--- config.mk ---
export PLATFORM = ihp-sg13g2
export DESIGN_NAME = aes_req_arbiter
export DESIGN_NICKNAME = d
export VERILOG_FILES = /design/src/rtl/aes_arb_pkg.sv /design/src/rtl/rr_pick.sv /design/src/rtl/aes_req_arbiter.sv
export SDC_FILE = /design/constraint.sdc
export NUM_CORES = 1
export LEC_CHECK = 0
export CAP_MARGIN = 20
export CORE_MARGIN = 20
export CORE_UTILIZATION = 45
export CTS_BUF_LIST = sg13g2_buf_16
export CTS_CLUSTER_DIAMETER = 120
export DETAILED_ROUTE_END_ITERATION = 6
export DONT_BUFFER_PORTS = 1
export GPL_TIMING_DRIVEN = 0
export PLACE_DENSITY = 0.55
export SLEW_MARGIN = 20
export SYNTH_ARGS = -nofsm -noshare
export SYNTH_HDL_FRONTEND = slang
export SYNTH_SLANG_ARGS = --single-unit
--- constraint.sdc ---
create_clock -name clk -period 1.55 [get_ports clk]
set_input_delay 0.31 -clock clk [delete_from_list [all_inputs] [get_ports clk]]
set_output_delay 0.31 -clock clk [all_outputs]
set_load 0.05 [all_outputs]
--- src/rtl/aes_arb_pkg.sv ---
// Shared types and constants for the AES engine request arbiter.
package aes_arb_pkg;

    typedef enum logic [1:0] {
        IDLE = 2'd0,
        REQ  = 2'd1,
        RSP  = 2'd2
    } arb_state_t;

    // Width of each per-requester packet counter (AES_ARB_STATS_EN builds)
    localparam int STAT_W = 16;

endpackage

--- src/rtl/rr_pick.sv ---
// Combinational round-robin first-one finder: searches req starting at ptr,
// wrapping modulo NUM_REQ, and returns the first set index.
module rr_pick #(
    parameter int NUM_REQ = 4,
    parameter int IDX_W   = 2
) (
    input  logic [NUM_REQ-1:0] req,
    input  logic [IDX_W-1:0]   ptr,
    output logic [IDX_W-1:0]   idx,
    output logic               found
);

    logic [NUM_REQ-1:0] rot;

    // Rotate so that bit 0 is the requester at ptr; wrap comes from the doubled vector
    assign rot = NUM_REQ'({req, req} >> ptr);

    // Scan from the far end so the lowest rotated position wins
    always_comb begin
        idx   = '0;
        found = 1'b0;
        for (int k = NUM_REQ - 1; k >= 0; k--) begin
            if (rot[k]) begin
                idx   = IDX_W'((int'(ptr) + k) % NUM_REQ);
                found = 1'b1;
            end
        end
    end

endmodule

--- src/rtl/aes_req_arbiter.sv ---
// Packet-granular round-robin arbiter sharing one AXI4-Stream AES engine
// between NUM_REQ requesters. A grant spans the whole request packet and the
// engine's whole response packet, so pairs never interleave.
// Optional feature macro: AES_ARB_STATS_EN (per-requester response-packet counters).
module aes_req_arbiter
    import aes_arb_pkg::*;
#(
    parameter int NUM_REQ = 4,
    parameter int DATA_W  = 32,
    parameter int ID_W    = 3
) (
    input  logic                        clk,
    input  logic                        reset,
    input  logic [NUM_REQ*DATA_W-1:0]   req_tdata,
    input  logic [NUM_REQ-1:0]          req_tvalid,
    input  logic [NUM_REQ-1:0]          req_tlast,
    output logic [NUM_REQ-1:0]          req_tready,
    output logic [DATA_W-1:0]           aes_tdata,
    output logic                        aes_tvalid,
    output logic                        aes_tlast,
    input  logic                        aes_tready,
    input  logic [DATA_W-1:0]           rsp_tdata,
    input  logic                        rsp_tvalid,
    input  logic                        rsp_tlast,
    output logic                        rsp_tready,
    output logic [DATA_W-1:0]           out_tdata,
    output logic [NUM_REQ-1:0]          out_tvalid,
    output logic                        out_tlast,
    input  logic [NUM_REQ-1:0]          out_tready,
    output logic [ID_W-1:0]             grant_id,
`ifdef AES_ARB_STATS_EN
    output logic [NUM_REQ*STAT_W-1:0]   stat_pkts,
`endif
    output logic                        busy
);

    localparam int IDX_W = $clog2(NUM_REQ);

    arb_state_t                       state_q;
    logic [IDX_W-1:0]                 grant_q;
    logic [IDX_W-1:0]                 rr_ptr_q;
    logic [IDX_W-1:0]                 pick_idx;
    logic                             pick_found;
    logic [NUM_REQ-1:0][DATA_W-1:0]   req_data_a;
    logic                             req_done;
    logic                             rsp_done;

    rr_pick #(
        .NUM_REQ (NUM_REQ),
        .IDX_W   (IDX_W)
    ) u_pick (
        .req   (req_tvalid),
        .ptr   (rr_ptr_q),
        .idx   (pick_idx),
        .found (pick_found)
    );

    assign req_data_a = req_tdata;
    assign aes_tdata  = req_data_a[grant_q];
    assign out_tdata  = rsp_tdata;
    assign out_tlast  = rsp_tlast;
    assign grant_id   = ID_W'(grant_q);
    assign busy       = (state_q != IDLE);

    // Handshake routing: only the granted lane ever sees ready/valid
    always_comb begin
        req_tready = '0;
        aes_tvalid = 1'b0;
        aes_tlast  = 1'b0;
        rsp_tready = 1'b0;
        out_tvalid = '0;
        case (state_q)
            REQ: begin
                aes_tvalid          = req_tvalid[grant_q];
                aes_tlast           = req_tlast[grant_q];
                req_tready[grant_q] = aes_tready;
            end
            RSP: begin
                rsp_tready          = out_tready[grant_q];
                out_tvalid[grant_q] = rsp_tvalid;
            end
            default: ;
        endcase
    end

    assign req_done = (state_q == REQ) && aes_tvalid && aes_tready && aes_tlast;
    assign rsp_done = (state_q == RSP) && rsp_tvalid && rsp_tready && rsp_tlast;

    // Arbitration FSM: grant in IDLE, hold through request and response packets
    always_ff @(posedge clk or posedge reset) begin
        if (reset) begin
            state_q  <= IDLE;
            grant_q  <= '0;
            rr_ptr_q <= '0;
        end else begin
            case (state_q)
                IDLE: if (pick_found) begin
                    grant_q <= pick_idx;
                    state_q <= REQ;
                end
                REQ: if (req_done) state_q <= RSP;
                RSP: if (rsp_done) begin
                    rr_ptr_q <= (grant_q == IDX_W'(NUM_REQ - 1)) ? '0 : grant_q + 1'b1;
                    state_q  <= IDLE;
                end
                default: state_q <= IDLE;
            endcase
        end
    end

`ifdef AES_ARB_STATS_EN
    logic [NUM_REQ-1:0][STAT_W-1:0] stat_q;

    // Saturating count of completed response packets per requester
    always_ff @(posedge clk or posedge reset) begin
        if (reset) begin
            stat_q <= '0;
        end else if (rsp_done && (stat_q[grant_q] != {STAT_W{1'b1}})) begin
            stat_q[grant_q] <= stat_q[grant_q] + STAT_W'(1);
        end
    end

    assign stat_pkts = stat_q;
`endif

endmodule

* Word-level counts from Yosys, hierarchy flattened
Cells that the tools add are included.
** Word-level totals
- Bits of input ports :: 177
- Output and inout bits :: 80
- Word-level logic and storage cells :: 58
- Register bits after elaboration :: 6
** Cells by class
- Eq/ne operators :: 6
- Mux-type cells :: 28
- Magnitude comparators :: 2
- Shift-type cells :: 1
- Bitwise logic cells :: 2
- $add $sub $neg :: 4
- Reduce and logical (&&, ||, !) cells :: 12
** Operators with widths (number)
- 32-bit binary-select mux with 2-bit select :: 1
- 32-bit two-way mux :: 1
- 2-bit two-way mux :: 8
- 1-bit two-way mux :: 11
- 4-bit bitwise AND :: 2
- 4-bit two-way mux :: 2
- 8-bit by 2-bit >> shifter with 4-bit output :: 1
- 1-bit logical AND :: 7
- 1-bit binary-select mux with 2-bit select :: 3
- 2-bit != test, second input constant :: 3
- 2-bit case mux with 3 select lines :: 1
- 2-bit by 1-bit adder with 2-bit output, second input constant :: 2
- 2-bit adder, second input constant :: 2
- 2-bit == test, second input constant :: 2
- 2-bit AND reduction :: 2
- 2-bit by 3-bit < comparator with 1-bit output, second input constant :: 1
- 3-bit AND reduction :: 1
- 1-bit demux with 2-bit select :: 1
- 2-bit by 1-bit == test with 1-bit output, second input constant :: 1
- 2-bit by 1-bit >= comparator with 1-bit output, second input constant :: 1
- 2-bit logical NOT :: 1
- 2-bit nonzero test :: 1

* Depth between registers and ports, before layout
Gate-level depths: netlist of the first run.
- Depth in word-level cells :: 8
- Mapped depth :: 5
- Gate-level depth less buffers :: 4

* Hierarchy
A second synthesis of the first run with hierarchy kept.
** Unflattened totals
- Cell total of the unflattened synthesis :: 133
- Area total of the unflattened synthesis :: 2474.8 um^2
** Modules (own cells, without submodules)
- aes_req_arbiter :: cells each 120, area each 2344.2 um^2, instances 1, seq. area each 293.9 um^2
- rr_pick :: cells each 13, area each 130.6 um^2, instances 1, seq. area each 0.0 um^2

* Worst setup path before layout of the first run
No wires, ideal clock.
- Kind :: reg2out
- From :: register grant_q[0]
- To :: output out_tvalid[0]
- Required time :: 1.240 ns
- Slack :: 0.016 ns
- Path buffers :: 3
- Data arrival time :: 1.224 ns
- Stages on the path, launching flop included :: 5
- Cells stage by stage :: dfrbpq_1 buf_2 buf_2 buf_2 nor3_1
** Between the ends
- Longest elaborated chain between the ends :: 6
- Elaborated cells on any way between the ends :: 7
- Classes of those cells :: order compare (2); mux (3); bitwise (1); reduce/logical (1)
** Ends and longest elaborated chain
- from (decl) :: RTL line aes_req_arbiter.sv:40 : logic [IDX_W-1:0] grant_q;
- from (signal assigned) :: RTL line aes_req_arbiter.sv:98 : grant_q <= pick_idx;
- 2-bit by 3-bit < comparator with 1-bit output (implied by the code) or 2-bit by 1-bit >= comparator with 1-bit output (tied branches) :: RTL line aes_req_arbiter.sv:80 : out_tvalid[grant_q] = rsp_tvalid;
- 1-bit logical AND (implied by the code) :: RTL line aes_req_arbiter.sv:80
- 1-bit two-way mux (implied by the code) :: RTL line aes_req_arbiter.sv:80
- 1-bit demux with 2-bit select * :: RTL line aes_req_arbiter.sv:80
- 4-bit bitwise AND (no line) *
- 4-bit two-way mux * :: RTL line aes_req_arbiter.sv:72 : case (state_q)
- to (decl) :: RTL line aes_req_arbiter.sv:27 : output logic [NUM_REQ-1:0] out_tvalid,
Mark *: on every way between the ends. The rest lies on a longest branch, timed or not.

* Final worst setup path of the first run
- From :: register grant_q[0]
- To :: output req_tready[1]
** Between the ends
- Longest elaborated chain between the ends :: 6
- Elaborated cells on any way between the ends :: 7
- Classes of those cells :: order compare (2); mux (3); bitwise (1); reduce/logical (1)
** Ends and longest elaborated chain
- 2-bit by 3-bit < comparator with 1-bit output (implied by the code) or 2-bit by 1-bit >= comparator with 1-bit output (tied branches) :: RTL line aes_req_arbiter.sv:76 : req_tready[grant_q] = aes_tready;
- 1-bit logical AND (implied by the code) :: RTL line aes_req_arbiter.sv:76
- 1-bit two-way mux (implied by the code) :: RTL line aes_req_arbiter.sv:76
- 1-bit demux with 2-bit select * :: RTL line aes_req_arbiter.sv:76
- 4-bit bitwise AND (no line) *
- 4-bit two-way mux * :: RTL line aes_req_arbiter.sv:72
- to (decl) :: RTL line aes_req_arbiter.sv:17 : output logic [NUM_REQ-1:0] req_tready,
Marked as above.

==> results of run 1 <==
## where the power goes
part           total (mW)  switching, mW  internal (mW)
clock               0.347         0.0666          0.281
sequential          0.363         0.0624          0.301
combinational        2.31           1.36          0.957
total                3.02           1.48           1.54
## metrics by stage
stage / setup WS (ns) / util [%] / power [mW] / std cells
3_3_place_gp: -0.150 / 48.9 / 2.44 / 133
3_5_place_dp: -0.624 / 50.1 / 2.49 / 141
4_1_cts: -0.0693 / 56.4 / 2.99 / 147
2_1_floorplan: 0.0157 / - / 2.23 / 133
6_report: 0.0119 / 57.3 / 3.02 / 147
5_1_grt: -0.0581 / 57.3 / 3.11 / 147
## logic make-up after synthesis
kind of cell / synth area share, %
multiplexers: 56.4
AO/OA/AOI/OAI: 5.38
flip-flops: 12.1
other: 0.299
AND/OR/NAND/NOR: 10.0
buffers and inverters: 15.8
## sequential cells by signal (all words and copies together) (netlist names)
name / flops
state_q: 2
grant_q: 2
rr_ptr_q: 2
## worst max-delay path, stage by stage (launching register included)
cell	delay, ns
dfrbpq_2	0.26
buf_8	0.11
buf_1	0.18
nand2b_1	0.16
nor2_1	0.39
## repair_timing
item | in CTS | in global routing
gates resized for setup | 25 | 7
setup buffers | 3 | 0
setup endpoints to repair | 38 | 20
hold buffers | 0 | 0
## layout make-up
cell class	count	area [um2]	share of cell area [%]
Timing Repair Buffer	11	230	8.09
Multi-Input combinational cell	79	1760	61.8
Buffer	44	399	14.0
Sequential cell	6	298	10.5
Clock buffer	3	136	4.78
Inverter	3	16.3	0.574
Tie cell	1	7.26	0.255
## worst paths after layout
path	slack, ns	from	cells past startpoint	endpoint
max	0.01	grant_q[0]$_DFFE_PP0P_	4	req_tready[1]
max in group asynchronous	1.07	reset	1	grant_q[1]$_DFFE_PP0P_
min	0.29	rr_ptr_q[0]$_DFFE_PP0P_	2	rr_ptr_q[0]$_DFFE_PP0P_
min reg2reg	0.29	rr_ptr_q[0]$_DFFE_PP0P_	2	rr_ptr_q[0]$_DFFE_PP0P_
max reg2reg	0.24	grant_q[0]$_DFFE_PP0P_	6	rr_ptr_q[1]$_DFFE_PP0P_
min in group asynchronous	0.46	reset	1	state_q[1]$_DFFE_PP0P_
## layer usage
metal	share of wire [%]	global-route usage, %	up-vias
Metal1	-	-	553
Metal2	49	28.4	598
Metal3	50	20.6	21
Metal4	1.1	0.190	0
Metal5	0	0	-
## cell usage in the layout (no fill, tap or decap), types with 2 or more instances in the layout
master    netlist  routed
buf_8           1       8
and2_1          5       4
nor2_1          7       7
buf_1          35      38
buf_2           5       5
nand2b_1        3       3
dfrbpq_1        6       4
mux4_1         35      35
buf_16          0       5
o21ai_1         6       6
dfrbpq_2        0       2
nor3_2          0       2
nand2_1         6       6
a21o_1          2       2
nor2b_1         2       2
inv_1           3       3
buf_4           3       2
a21oi_1         4       4
mux2_1          2       2
==> impl_metrics.py, run 1 <==
metrics = {
    "timing": {
        "timing.hold.ws_ns": 0.288,
        "tns_ns": 0,
        "slew_violations": 0,
        "finalClockSkew_ns": 0.00117,
        "post-route-period-util_pct": 99.2,
        "relSlewSlack_pct": 81.4,
        "fmax_ghz": 0.650,
        "finalSetupViolations": 0,
        "fanout_violations": 0,
        "layout_min_cycle_time_ns": 1.54,
        "grt_setup_unrepaired": "true",
        "worstMarginPinSlew_ns": 0.466,
        "hold_viol": 0,
    },
    "placed_design": {
        "dp_hpwl_um": 10800,
        "gp_congestion": 0.881,
        "placed_cell_area_um2": 2490,
        "io_buffers": 0,
    },
    "finish": {
        "diodes": 0,
        "area.growth.synth_to_final_pct": 17.3,
        "fill_cells": 253,
        "post-route-cell-area_um2": 2850,
        "drive_gt1_share_pct": 17.0,
        "finalNetCount": 326,
    },
    "global_routing": {
        "grt_pass1_vias": 1303,
        "antenna_found_initial": 0,
        "gr-usage-all-layers_pct": 12.1,
        "grt_start_max_net_pins": 9,
        "grt_pass1_wl_um": 15000,
        "grt_overflow": 0,
    },
    "route": {
        "via_per_inst": 7.97,
        "metal4WireLength_um": 123,
        "wl_metal2_um": 5640,
        "first_pass_iters": 4,
        "wirelength_um": 11600,
        "postRouteAntennaNets": 0,
        "dr_wl_metal3_um": 5850,
        "num_vias": 1172,
        "drc_errors": 0,
        "drt-initial-drc-count": 50,
        "wl_per_cell_um": 79.0,
    },
    "die": {
        "core_area_um2": 4960,
        "chipWidth_um": 113,
        "initial_core_util_pct": 48.9,
        "die_y_um": 113,
        "rows": 18,
        "tap_cells": 0,
        "io_pins": 257,
        "die_area_um2": 12900,
    },
    "clock_tree": {
        "cts-buffers-inserted": 3,
        "clock_path_buffers": 2,
        "cts_tree": "built",
        "insertion_delay_ns": 0.12,
        "root_buffer": "buf_16",
        "clk_transition_reported_paths_ns": 0.02,
        "cts.sinks": 6,
        "cts_htree_levels": 1,
    },
    "worst_setup_path": {
        "setup.worst_path.start_class": "flop",
        "end_kind": "output pin",
        "cp_max_fo": 5,
        "critPathRequiredTime_ns": 1.24,
        "critPathKind": "reg -> out",
        "cp_data_arrival_time_ns": 1.23,
    },
    "yosys": {
        "synth-seq-cells": 6,
        "synthTopCellsByCount": "buf_1, mux4_1, nor2_1",
        "syn_avg_cell_area_um2": 18.3,
        "synth.top_cells.by_area": "mux4_1, dfrbpq_1, buf_1",
        "syn_nets": 310,
        "synthCells": 133,
        "synthDistinctLibCells": 23,
        "synthFlopType": "dfrbpq_1",
        "yosysWarnings": 1,
        "netlist_area_um2": 2430,
        "yosysSeqAreaShare_pct": 12.1,
        "synth_top_area_cell": "mux4_1",
        "synth_top_area_share_pct": 54.9,
    },
    "min_path": {
        "hold_class": "reg -> reg",
    },
    "power_and_ir_drop": {
        "power_leakage_nw": 159,
        "vdd_drop_max_mv": 9.21,
        "cellPowerDensity_nw_per_um2": 1060,
    },
    "status": {
        "status": "completed",
    },
    "run": {
        "maxCapViolCount": 0,
    },
}
(Power assumes the default switching activity.)
==> run 2: changes to the inputs <==
- CELL_PAD_IN_SITES_DETAIL_PLACEMENT: unset -> 1
- CELL_PAD_IN_SITES_GLOBAL_PLACEMENT: unset -> 1
- PLACE_DENSITY: 0.55 -> 0.83
==> run 2 against run 1 <==
Sequential power hardly changed. Register-to-register slack worse by 0.02 ns. Non-clock buffer count fell by 1. Total power increased by 2.0%. Critical path depth unchanged. First-iteration DRC count is 46% higher. Largest cell class unchanged. Clock power down 2%.
==> impl_metrics.py, run 2 (synthesis gave the netlist of run 1 again) <==
metrics = {
    "status": {
        "status": "completed",
    },
    "clock_tree": {
        "cts-buffers-inserted": 3,
        "cts_tree": "built",
        "root_buffer": "buf_16",
        "insertion_delay_ns": 0.12,
        "clock_path_buffers": 2,
        "clk_transition_reported_paths_ns": 0.02,
        "cts.sinks": 6,
        "cts_htree_levels": 1,
        "ctsHoldBuffers": 0,
    },
    "worst_setup_path": {
        "reg2regPathDepth": 6,
        "max_stage_delay_ns": 0.40,
        "r2r-end": "rr_ptr_q[1]$_DFFE_PP0P_",
        "critPathKind": "reg -> out",
        "critPathRequiredTime_ns": 1.24,
        "cp_data_arrival_time_ns": 1.23,
        "setup.worst_path.start_class": "flop",
        "path_buf_inv": 2,
        "crit_family": "simple AND/OR/NAND/NOR gates",
        "crit_end": "req_tready[1]",
        "cp_max_fo": 5,
        "cp.depth": 4,
        "startpoint": "grant_q[0]$_DFFE_PP0P_",
        "r2r-start": "grant_q[1]$_DFFE_PP0P_",
        "r2r_slack_ns": 0.22,
        "end_kind": "output pin",
        "path_cells": "buf_8, buf_1, nand2b_1, nor2_1",
        "slowest_stage": "nor2_1",
    },
    "timing": {
        "post-route-period-util_pct": 99.2,
        "finalSetupViolations": 0,
        "grt_setup_unrepaired": "true",
        "relSlewSlack_pct": 80.4,
        "tns_ns": 0,
        "layout_min_cycle_time_ns": 1.54,
        "slew_violations": 0,
        "fanout_violations": 0,
        "finalClockSkew_ns": 0.0000590,
        "hold_viol": 0,
        "timing.hold.ws_ns": 0.286,
        "fmax_ghz": 0.650,
        "worst_slack_ns": 0.0117,
        "worstMarginPinSlew_ns": 0.491,
    },
    "placed_design": {
        "gp_congestion": 0.874,
        "post-place-ws_ns": -0.604,
        "dp_hpwl_um": 11500,
        "io_buffers": 0,
    },
    "route": {
        "wl_per_cell_um": 84.4,
        "via_per_inst": 8.68,
        "first_pass_iters": 4,
        "drt-initial-drc-count": 73,
        "drc_errors": 0,
        "metal4WireLength_um": 642,
        "num_vias": 1268,
        "wirelength_um": 12300,
        "dr_wl_metal3_um": 5970,
        "wl_metal2_um": 5710,
        "postRouteAntennaNets": 0,
    },
    "die": {
        "chipWidth_um": 113,
        "rows": 18,
        "die_y_um": 113,
        "io_pins": 257,
        "tap_cells": 0,
        "initial_core_util_pct": 48.9,
        "core_area_um2": 4960,
        "die_area_um2": 12900,
    },
    "min_path": {
        "hold_class": "reg -> reg",
    },
    "global_routing": {
        "grt_overflow": 0,
        "antenna_found_initial": 0,
        "gr-usage-all-layers_pct": 12.3,
        "grt_start_max_net_pins": 11,
        "grt_pass1_vias": 1400,
        "grt_pass1_wl_um": 15500,
    },
    "finish": {
        "diodes": 0,
        "fill_cells": 305,
        "mostFrequentLayoutCells": "buf_1, mux4_1, buf_8, nor2_1",
        "drive_gt1_share_pct": 17.1,
        "layout_commonest_cell": "buf_1",
        "top_regs": "grant_q x2, rr_ptr_q x2, state_q x2",
        "multi_input_area_um2": 1760,
        "area.growth.synth_to_final_pct": 19.2,
        "finalNetCount": 325,
        "area.sequential_um2": 298,
    },
    "power_and_ir_drop": {
        "cellPowerDensity_nw_per_um2": 1070,
        "power_leakage_nw": 141,
        "vdd_drop_max_mv": 6.61,
    },
    "run": {
        "maxCapViolCount": 0,
    },
}
run 2: cell count changes in the layout (fill, tap and decap cells not counted), sizes merged:
cell  delta
buf      -1
run 2: how the worst min path moves through the flow:
| stage | start | endpoint | slack, ns | cells past startpoint |
|---|---|---|---|---|
| finish | rr_ptr_q[0]$_DFFE_PP0P_ | rr_ptr_q[0]$_DFFE_PP0P_ | 0.29 | 2 |
| floorplan | rr_ptr_q[0]$_DFFE_PP0P_ | rr_ptr_q[0]$_DFFE_PP0P_ | 0.26 | 2 |
| global placement | rr_ptr_q[0]$_DFFE_PP0P_ | rr_ptr_q[0]$_DFFE_PP0P_ | 0.28 | 2 |
| CTS | rr_ptr_q[0]$_DFFE_PP0P_ | rr_ptr_q[0]$_DFFE_PP0P_ | 0.29 | 2 |
| global route | rr_ptr_q[0]$_DFFE_PP0P_ | rr_ptr_q[0]$_DFFE_PP0P_ | 0.31 | 2 |
| detailed placement | rr_ptr_q[0]$_DFFE_PP0P_ | rr_ptr_q[0]$_DFFE_PP0P_ | 0.28 | 2 |
run 2: repair_timing:
| item | in CTS | in global routing |
|---|---|---|
| setup endpoints to repair | 37 | 28 |
| pin swaps | 0 | 1 |
| resized for setup | 29 | 8 |
| gates cloned | 0 | 0 |
| setup buffers | 3 | 0 |
run 2: area by class of cell:
cell class	count	share of cell area, %
tie	1	0.251
inverter	3	0.564
clock buffer	3	4.70
timing repair buffer	11	9.53
sequential	6	10.3
multi-input combinational	79	60.8
buffer	43	13.9
run 2: per-stage QoR:
stage / total power [mW] / cells / instance area [um2] / utilization [%]
final: 3.08 / 146 / 2890 / 58.3
after global routing: 3.18 / 146 / 2890 / 58.3
after CTS: 3.03 / 146 / 2830 / 56.9
after detailed placement: 2.50 / 140 / 2480 / 49.9
after global placement: 2.43 / 133 / 2430 / 48.9
after floorplan: 2.23 / 133 / 2430 / -
run 2: layer usage:
layer	share of wire, %	global-route usage [%]	vias to the layer above
Metal5	0	0	-
Metal1	-	-	552
Metal3	48	21.2	78
Metal2	46	27.7	638
Metal4	5.2	1.25	0
run 2: worst reg2reg max path, stage by stage (launching register included):
cell,delay (ns)
dfrbpq_2,0.26
buf_8,0.12
buf_1,0.15
mux4_1,0.20
nand4_1,0.27
a21oi_1,0.13
a21o_1,0.09
run 2: report_power, final:
part	switching, mW	total (mW)	internal, mW
Sequential	0.0648	0.365	0.301
Combinational	1.38	2.38	0.998
Clock	0.0586	0.339	0.281
